[src/rtl/mul256_op_seq_pkg.sv]
// Shared widths and FSM state encoding for the mul256 operand-port sequencer.
package mul256_pkg;

  localparam int OP_W   = 260;
  localparam int PROD_W = 520;
  localparam int ADDR_W = 6;

  typedef enum logic [3:0] {
    ST_IDLE,
    ST_RD_A,
    ST_RD_B,
    ST_CAP_B,
    ST_START,
    ST_WAIT,
    ST_WR_LO,
    ST_WR_HI,
    ST_FIN
  } state_e;

endpackage

[src/rtl/mul256_op_seq_if.sv]
// Command, operand-memory and multiplier signals of the sequencer.
// master = sequencer side, slave = command source / memory / multiplier side.
interface mul256_op_seq_if;
  import mul256_pkg::*;

  logic              cmd_valid;
  logic              cmd_ready;
  logic [ADDR_W-1:0] cmd_a;
  logic [ADDR_W-1:0] cmd_b;
  logic [ADDR_W-1:0] cmd_dst;
  logic              busy;
  logic              done;
  logic              err;
  logic              op_read;
  logic [ADDR_W-1:0] op_raddr;
  logic [OP_W-1:0]   op_rdata;
  logic              op_write;
  logic [ADDR_W-1:0] op_waddr;
  logic [OP_W-1:0]   op_wdata;
  logic              op_wready;
  logic              mul_start;
  logic [OP_W-1:0]   mul_a;
  logic [OP_W-1:0]   mul_b;
  logic              mul_done;
  logic [PROD_W-1:0] mul_p;

  modport master (
    input  cmd_valid, cmd_a, cmd_b, cmd_dst, op_rdata, op_wready, mul_done, mul_p,
    output cmd_ready, busy, done, err, op_read, op_raddr, op_write, op_waddr,
           op_wdata, mul_start, mul_a, mul_b
  );

  modport slave (
    output cmd_valid, cmd_a, cmd_b, cmd_dst, op_rdata, op_wready, mul_done, mul_p,
    input  cmd_ready, busy, done, err, op_read, op_raddr, op_write, op_waddr,
           op_wdata, mul_start, mul_a, mul_b
  );

endinterface

[src/rtl/mul256_op_seq.sv]
// Reads two operands, runs the external multiplier and writes the 520-bit
// product back as two consecutive words (dst, dst+1 with 6-bit wrap).
module mul256_op_seq
  import mul256_pkg::*;
#(
  parameter int TIMEOUT = 1023
) (
  input  logic            clk,
  input  logic            rst,
  mul256_op_seq_if.master bus
);

  localparam int CNT_W = $clog2(TIMEOUT + 1);

  state_e            state_q, state_d;
  logic [ADDR_W-1:0] a_q, a_d, b_q, b_d, dst_q, dst_d;
  logic [OP_W-1:0]   mul_a_q, mul_a_d, mul_b_q, mul_b_d;
  logic [PROD_W-1:0] prod_q, prod_d;
  logic [CNT_W-1:0]  cnt_q, cnt_d;

  logic              cmd_ready, busy, done, err, op_read, op_write, mul_start;
  logic [ADDR_W-1:0] op_raddr, op_waddr;
  logic [OP_W-1:0]   op_wdata;

  always_ff @(posedge clk) begin
    if (rst) begin
      state_q <= ST_IDLE;
      a_q     <= '0;
      b_q     <= '0;
      dst_q   <= '0;
      mul_a_q <= '0;
      mul_b_q <= '0;
      prod_q  <= '0;
      cnt_q   <= '0;
    end else begin
      state_q <= state_d;
      a_q     <= a_d;
      b_q     <= b_d;
      dst_q   <= dst_d;
      mul_a_q <= mul_a_d;
      mul_b_q <= mul_b_d;
      prod_q  <= prod_d;
      cnt_q   <= cnt_d;
    end
  end

  always_comb begin
    state_d   = state_q;
    a_d       = a_q;
    b_d       = b_q;
    dst_d     = dst_q;
    mul_a_d   = mul_a_q;
    mul_b_d   = mul_b_q;
    prod_d    = prod_q;
    cnt_d     = cnt_q;
    cmd_ready = 1'b0;
    busy      = 1'b1;
    done      = 1'b0;
    err       = 1'b0;
    op_read   = 1'b0;
    op_raddr  = '0;
    op_write  = 1'b0;
    op_waddr  = '0;
    op_wdata  = '0;
    mul_start = 1'b0;

    case (state_q)
      ST_IDLE: begin
        cmd_ready = 1'b1;
        busy      = 1'b0;
        if (bus.cmd_valid) begin
          a_d     = bus.cmd_a;
          b_d     = bus.cmd_b;
          dst_d   = bus.cmd_dst;
          state_d = ST_RD_A;
        end
      end
      ST_RD_A: begin
        op_read  = 1'b1;
        op_raddr = a_q;
        state_d  = ST_RD_B;
      end
      // Operand A arrives while operand B is being addressed.
      ST_RD_B: begin
        op_read  = 1'b1;
        op_raddr = b_q;
        mul_a_d  = bus.op_rdata;
        state_d  = ST_CAP_B;
      end
      ST_CAP_B: begin
        mul_b_d = bus.op_rdata;
        state_d = ST_START;
      end
      ST_START: begin
        mul_start = 1'b1;
        cnt_d     = '0;
        state_d   = ST_WAIT;
      end
      // A product arriving on the timeout cycle still wins.
      ST_WAIT: begin
        cnt_d = cnt_q + CNT_W'(1);
        if (bus.mul_done) begin
          prod_d  = bus.mul_p;
          state_d = ST_WR_LO;
        end else if (cnt_q == CNT_W'(TIMEOUT)) begin
          err     = 1'b1;
          state_d = ST_IDLE;
        end
      end
      ST_WR_LO: begin
        op_write = 1'b1;
        op_waddr = dst_q;
        op_wdata = prod_q[OP_W-1:0];
        if (bus.op_wready) state_d = ST_WR_HI;
      end
      ST_WR_HI: begin
        op_write = 1'b1;
        op_waddr = dst_q + ADDR_W'(1);
        op_wdata = prod_q[PROD_W-1:OP_W];
        if (bus.op_wready) state_d = ST_FIN;
      end
      ST_FIN: begin
        done    = 1'b1;
        state_d = ST_IDLE;
      end
      default: state_d = ST_IDLE;
    endcase
  end

  assign bus.cmd_ready = cmd_ready;
  assign bus.busy      = busy;
  assign bus.done      = done;
  assign bus.err       = err;
  assign bus.op_read   = op_read;
  assign bus.op_raddr  = op_raddr;
  assign bus.op_write  = op_write;
  assign bus.op_waddr  = op_waddr;
  assign bus.op_wdata  = op_wdata;
  assign bus.mul_start = mul_start;
  assign bus.mul_a     = mul_a_q;
  assign bus.mul_b     = mul_b_q;

endmodule

[src/flat_wrapper.sv]
// flat-port wrapper written by rule: the top's interface ports become plain ports
module mul256_op_seq_flat import mul256_pkg::*;
#(
  parameter int TIMEOUT = 1023
)
  (clk, rst, bus_cmd_valid, bus_cmd_a, bus_cmd_b, bus_cmd_dst, bus_op_rdata, bus_op_wready, bus_mul_done, bus_mul_p, bus_cmd_ready, bus_busy, bus_done, bus_err, bus_op_read, bus_op_raddr, bus_op_write, bus_op_waddr, bus_op_wdata, bus_mul_start, bus_mul_a, bus_mul_b);
  mul256_op_seq_if bus_i ();
  input  logic clk;
  input  logic rst;
  input wire logic [$bits(bus_i.cmd_valid)-1:0] bus_cmd_valid;
  input wire logic [$bits(bus_i.cmd_a)-1:0] bus_cmd_a;
  input wire logic [$bits(bus_i.cmd_b)-1:0] bus_cmd_b;
  input wire logic [$bits(bus_i.cmd_dst)-1:0] bus_cmd_dst;
  input wire logic [$bits(bus_i.op_rdata)-1:0] bus_op_rdata;
  input wire logic [$bits(bus_i.op_wready)-1:0] bus_op_wready;
  input wire logic [$bits(bus_i.mul_done)-1:0] bus_mul_done;
  input wire logic [$bits(bus_i.mul_p)-1:0] bus_mul_p;
  output wire logic [$bits(bus_i.cmd_ready)-1:0] bus_cmd_ready;
  output wire logic [$bits(bus_i.busy)-1:0] bus_busy;
  output wire logic [$bits(bus_i.done)-1:0] bus_done;
  output wire logic [$bits(bus_i.err)-1:0] bus_err;
  output wire logic [$bits(bus_i.op_read)-1:0] bus_op_read;
  output wire logic [$bits(bus_i.op_raddr)-1:0] bus_op_raddr;
  output wire logic [$bits(bus_i.op_write)-1:0] bus_op_write;
  output wire logic [$bits(bus_i.op_waddr)-1:0] bus_op_waddr;
  output wire logic [$bits(bus_i.op_wdata)-1:0] bus_op_wdata;
  output wire logic [$bits(bus_i.mul_start)-1:0] bus_mul_start;
  output wire logic [$bits(bus_i.mul_a)-1:0] bus_mul_a;
  output wire logic [$bits(bus_i.mul_b)-1:0] bus_mul_b;
  assign bus_i.cmd_valid = bus_cmd_valid;
  assign bus_i.cmd_a = bus_cmd_a;
  assign bus_i.cmd_b = bus_cmd_b;
  assign bus_i.cmd_dst = bus_cmd_dst;
  assign bus_i.op_rdata = bus_op_rdata;
  assign bus_i.op_wready = bus_op_wready;
  assign bus_i.mul_done = bus_mul_done;
  assign bus_i.mul_p = bus_mul_p;
  assign bus_cmd_ready = bus_i.cmd_ready;
  assign bus_busy = bus_i.busy;
  assign bus_done = bus_i.done;
  assign bus_err = bus_i.err;
  assign bus_op_read = bus_i.op_read;
  assign bus_op_raddr = bus_i.op_raddr;
  assign bus_op_write = bus_i.op_write;
  assign bus_op_waddr = bus_i.op_waddr;
  assign bus_op_wdata = bus_i.op_wdata;
  assign bus_mul_start = bus_i.mul_start;
  assign bus_mul_a = bus_i.mul_a;
  assign bus_mul_b = bus_i.mul_b;
  mul256_op_seq #(.TIMEOUT(TIMEOUT)) u_core (.clk(clk), .rst(rst), .bus(bus_i));
endmodule
[config.mk]
export PLATFORM = asap7
export DESIGN_NAME = mul256_op_seq_flat
export DESIGN_NICKNAME = d
export VERILOG_FILES = /design/src/rtl/mul256_op_seq_pkg.sv /design/src/rtl/mul256_op_seq_if.sv /design/src/rtl/mul256_op_seq.sv /design/src/flat_wrapper.sv
export SDC_FILE = /design/constraint.sdc
export NUM_CORES = 2
export LEC_CHECK = 0
export BUFFER_PORTS_ARGS = -buffer_cell BUFx2_ASAP7_75t_R
export CAP_MARGIN = 25
export CORE_AREA = 1 1 53 53.2
export CORNER = BC
export DETAILED_ROUTE_END_ITERATION = 7
export DIE_AREA = 0 0 54 54.2
export HOLD_SLACK_MARGIN = 15.0
export PLACE_DENSITY = 0.57
export SYNTH_ARGS = -nofsm -noshare
export SYNTH_HDL_FRONTEND = slang
export SYNTH_SLANG_ARGS = --single-unit
[constraint.sdc]
# times in ps, capacitances in fF
create_clock -name clk -period 500 [get_ports clk]
set_input_delay 100 -clock clk [delete_from_list [all_inputs] [get_ports clk]]
set_output_delay 100 -clock clk [all_outputs]
set_load 1 [all_outputs]
### After elaboration in Yosys (flattened, before gate mapping)

Cells that the tools add are included.

* word-level logic and storage cells: 49
* register bits: 1072
* output and inout bits: 799
* input bits: 803

* muxes and demuxes: 19
* eq/ne operators: 13
* add/sub/neg operators: 2
* reductions and logical operators: 7

Operators by type and width (number)
* 260-bit case mux with 2 select lines: 1
* 4-bit case mux with 8 select lines: 1
* 6-bit case mux with 2 select lines: 2
* 4-bit 2-to-1 mux: 5
* 10-bit case mux with 2 select lines: 1
* 4-bit by 3-bit == test with 1-bit output, second input constant: 4
* 10-bit by 1-bit adder with 10-bit output, second input constant: 1
* 10-bit == test, second input constant: 1
* 1-bit 2-to-1 mux: 9
* 4-bit by 2-bit == test with 1-bit output, second input constant: 2
* 6-bit by 1-bit adder with 6-bit output, second input constant: 1
* 2-bit inequality test, second input constant: 3
* 4-bit by 1-bit == test with 1-bit output, second input constant: 1
* 4-bit == test, second input constant: 1
* 4-bit logical NOT: 1
* 2-bit AND reduction: 2
* 4-bit AND reduction: 1
* 2-bit OR reduction: 2
* 3-bit by 2-bit inequality test with 1-bit output, second input constant: 1
* 2-bit nonzero test: 1

### Logic depth before layout (Yosys ltp)

* word-level depth: 4
* mapped depth: 9
* depth with buffers taken out: 5

### Worst setup path before layout

OpenSTA, ideal clock, no wires.

* path kind: reg2out
* start: register u_core.state_q[2]
* end: output bus_op_raddr[0]
* data required time: 400.0 ps
* stages on the path, launching flop included: 8
* slack: 220.3 ps
* arrival: 179.7 ps
* path buffers: 4
* path through: DFFHQNx1 > INVx1 > OR3x1 > BUFx2 > BUFx3 > BUFx3 > BUFx3 > OAI22x1

* cells in the longest elaborated chain, start to end: 2
* elaborated cells on any way between the ends: 3
* classes of those cells: eq/ne: 2; mux: 1

Ends and longest elaborated chain
* start, declared: line mul256_op_seq.sv:15 `state_e state_q, state_d;`
* start signal, assigned: line mul256_op_seq.sv:36 `state_q <= state_d;`
* 4-bit by 2-bit == test with 1-bit output or 4-bit by 1-bit == test with 1-bit output (tied branches): line mul256_op_seq.sv:67 `case (state_q)`
* 6-bit case mux with 2 select lines *: line mul256_op_seq.sv:67
* end, declared: line flat_wrapper.sv:23 `output wire logic [$bits(bus_i.op_raddr)-1:0] bus_op_raddr;`

Every way passes the cells marked *; elsewhere a longest branch is shown, timed or not.

### Final worst setup path

* start: register u_core.state_q[2]
* end: output bus_op_wdata[259]

* cells in the longest elaborated chain, start to end: 2
* elaborated cells on any way between the ends: 3
* classes of those cells: eq/ne: 2; mux: 1

Ends and longest elaborated chain
* 4-bit by 3-bit == test with 1-bit output: line mul256_op_seq.sv:67
* 260-bit case mux with 2 select lines *: line mul256_op_seq.sv:67
* end, declared: line flat_wrapper.sv:26 `output wire logic [$bits(bus_i.op_wdata)-1:0] bus_op_wdata;`

Marked as above.

==> results.md <==
* Status: finished, violations left
* Failing checks: max-slew violations
* Die Ht at approximately 54 µm
* Placed Cells at 6891
* Tot GR Track Use at 10.9%
* RSZ-0062 raised after global routing: no
* Seq/Total Area, Yosys at 47.2%
* Row count at 193
* Cell taking the most area after synthesis: DFFHQNx1
* Cell variety after synth at 27
* Vias after detailed routing at 55700
* Port bufs at about 1600
* DPL Wire Length at 22400 µm
* Worst Path Buf+Inv at 4
* Synthesized cell area at 662 µm²
* Full die area at 2930 µm²
* Final wirelength at 28100 µm
* Cell family with most CP delay: buffers and inverters
* Crit start category: flip-flop
* Setup Crit Path Kind: reg2out
* CTS H-tree lvls at 2
* Slowest stage cell, crit path: BUFx3
* Area Growth Syn to Fin at 25.5%
* Average cell area after synthesis at 0.131 µm²
* CTS max path bufs at 3
* Setup bufs post-CTS at 0
* Fillers at 12200
* Post-synth net total at 5859
* Final Setup Violations at 0
* Clock buffer count from CTS at 58
* Leak at 577 nW
* Critical Path AT at 386 ps
* Predominant post-synthesis flop cell: DFFHQNx1
* Grt ovf at 0
* Max cap viols at 0
* Fmax at 2060 MHz
* Antenna Nets Post-Route at 0
* Leading cell type in the layout, fill and taps excluded: BUFx2
* WL/cell at 3.83 µm
* Worst Setup End Kind: primary output
* Synth Instances at 5056
* Root Driver: BUFx16f
* CP Data Required Time at about 400 ps
* I/O pins at 1602
* Final GP Congestion at 0.688
* Worst skew pair latency at 79 ps
* M3 wire length at 10700 µm
* Starting density of the core at 24.5%
* Hold crit path type: in2reg
* DIE WIDTH at 54 µm
* Antenna diodes at 0
* CORE AREA at about 2700 µm²
* Synth warn at 1
* Vias in the first global route at 48400
* Final hold violation count at 0
* Post-route DRC at 0
* CTS tree: done
* Slew Viols, Final at 21
* DR iter-0 viols at 1411
* Ordered list of cells on the worst path: INVx1 > AND3x4 > BUFx16f > BUFx3 > OA211x2 > BUFx2
* Reg clk slew, reported paths at 19 ps
* Slew HR at -2.26%
* Worst slew pin tran at about 330 ps
* Max incr delay on CP at 51 ps
* Share of post-route cells with drive strength above 1 at 59.6%
* Non-filler cells in the finished layout at 7349
* DRT M2 WL at 10500 µm
* VDD IR max at 4.47 mV
* Post-DR vias/cell at between 7 and 8
* Final worst path period share at 97.3%
* Setup Skew at roughly 6.5 ps
* Nets@finish at ~7500
* DR pass1 iterations at 5
* Tmin final at between 400 and 500 ps
* Synth top area cells: DFFHQNx1, OA211x2, NAND2x1
* DR WL M4 at 4480 µm
* Power Density at 14000 nW/µm²
* Post-synthesis async set-or-reset flop share at 0%
* Largest net degree at the start of global routing at 121
* Sum of negative setup slack at 0 ps
* Clk sink count at 1072
* #FFs+latches synth at 1072
* Max FO, Critical Path at 63
* Commonest cells after routing, fill and taps aside: BUFx2, OA211x2, DFFHQNx1
* Synth top area share at 47.2%
* First-pass GRT wire length at ~37000 µm
## synthesized netlist by cell type (3+ instances only)
cell and n:
BUFx2 388, DFFHQNx1 1072, BUFx3 34, AO32x1 3
BUFx6f 23, NOR2x1 4, AO21x1 5, AND2x2 8
OR2x2 525, INVx1 795, AND3x1 9, OA211x2 1319
OAI21x1 4, OR4x1 9, BUFx12f 3, OR3x1 13
NAND2x1 815, AOI21x1 5, XOR2x2 4, OAI22x1 7
## kinds of logic after synthesis
logic type                synth area share, %
AOI/OAI and AO/OA                        23.7
DFF                                      47.2
buffers and inverters                    10.6
xor gates and xnor gates               0.0969
and+or+nand+nor                          18.4
## path summary, 6_finish.rpt
| kind | from | endpoint | slack, ps | cells after the start |
|---|---|---|---|---|
| setup / recovery | u_core.state_q[2] | bus_op_wdata[259] | 14 | 6 |
| hold / removal | bus_mul_p[155] | u_core.prod_q[155] | 32 | 2 |
| setup reg to reg | u_core.state_q[1] | u_core.prod_q[219] | 85 | 6 |
| hold reg to reg | u_core.cnt_q[3] | u_core.cnt_q[3] | 46 | 2 |
## area by class of cell
cell class                      count  area [µm²]  area share (%)
Inverter                          797        34.9            4.20
Tap cell                          581        16.9            2.04
Clock inverter                     20        2.48           0.298
Clock buffer                       89        30.5            3.67
Timing Repair Buffer             2052         154            18.5
Multi-Input combinational cell   2738         280            33.7
Sequential cell                  1072         313            37.6
## report_power, final
group / internal, W / total (W) / switching (W)
Combinational: 0.00191 / 0.00389 / 0.00198
Sequential: 0.00425 / 0.00460 / 0.000345
Clock: 0.00186 / 0.00312 / 0.00126
## per-layer routing
layer | GRT usage [%] | up-vias
M1 | - | 20000
M2 | 24.7 | 29800
M3 | 17.6 | 4619
M4 | 6.87 | 1159
M5 | 5.49 | 20
M6 | 0.107 | 4
M7 | 0 | -
## sequential cells by signal (all words and copies together) (netlist names)
signal / flops
u_core.prod_q: 520
u_core.bus.mul_a: 260
u_core.bus.mul_b: 260
u_core.cnt_q: 10
u_core.a_q: 6
u_core.b_q: 6
u_core.dst_q: 6
u_core.state_q: 4
## stage by stage
step / hold WS, ps / instance area (µm²) / power (W) / setup WS [ps] / utilization, %
after floorplan: 43.9 / 662 / 0.00733 / 220 / -
after global placement: 45.5 / 772 / 0.00849 / 116 / 28.5
after detailed placement: 45.5 / 772 / 0.00849 / 117 / 28.5
after CTS: 15.0 / 830 / 0.0116 / 12.9 / 30.7
after global routing: 22.5 / 831 / 0.0119 / 2.65 / 30.7
final: 32.0 / 831 / 0.0116 / 13.6 / 30.7
## timing repair
item	in CTS	in global routing
gates resized for setup	0	3
endpoints found under the setup margin	0	81
hold buffers	346	0
endpoints found under the hold margin	346	0
Power figures use the tool's default switching activity.
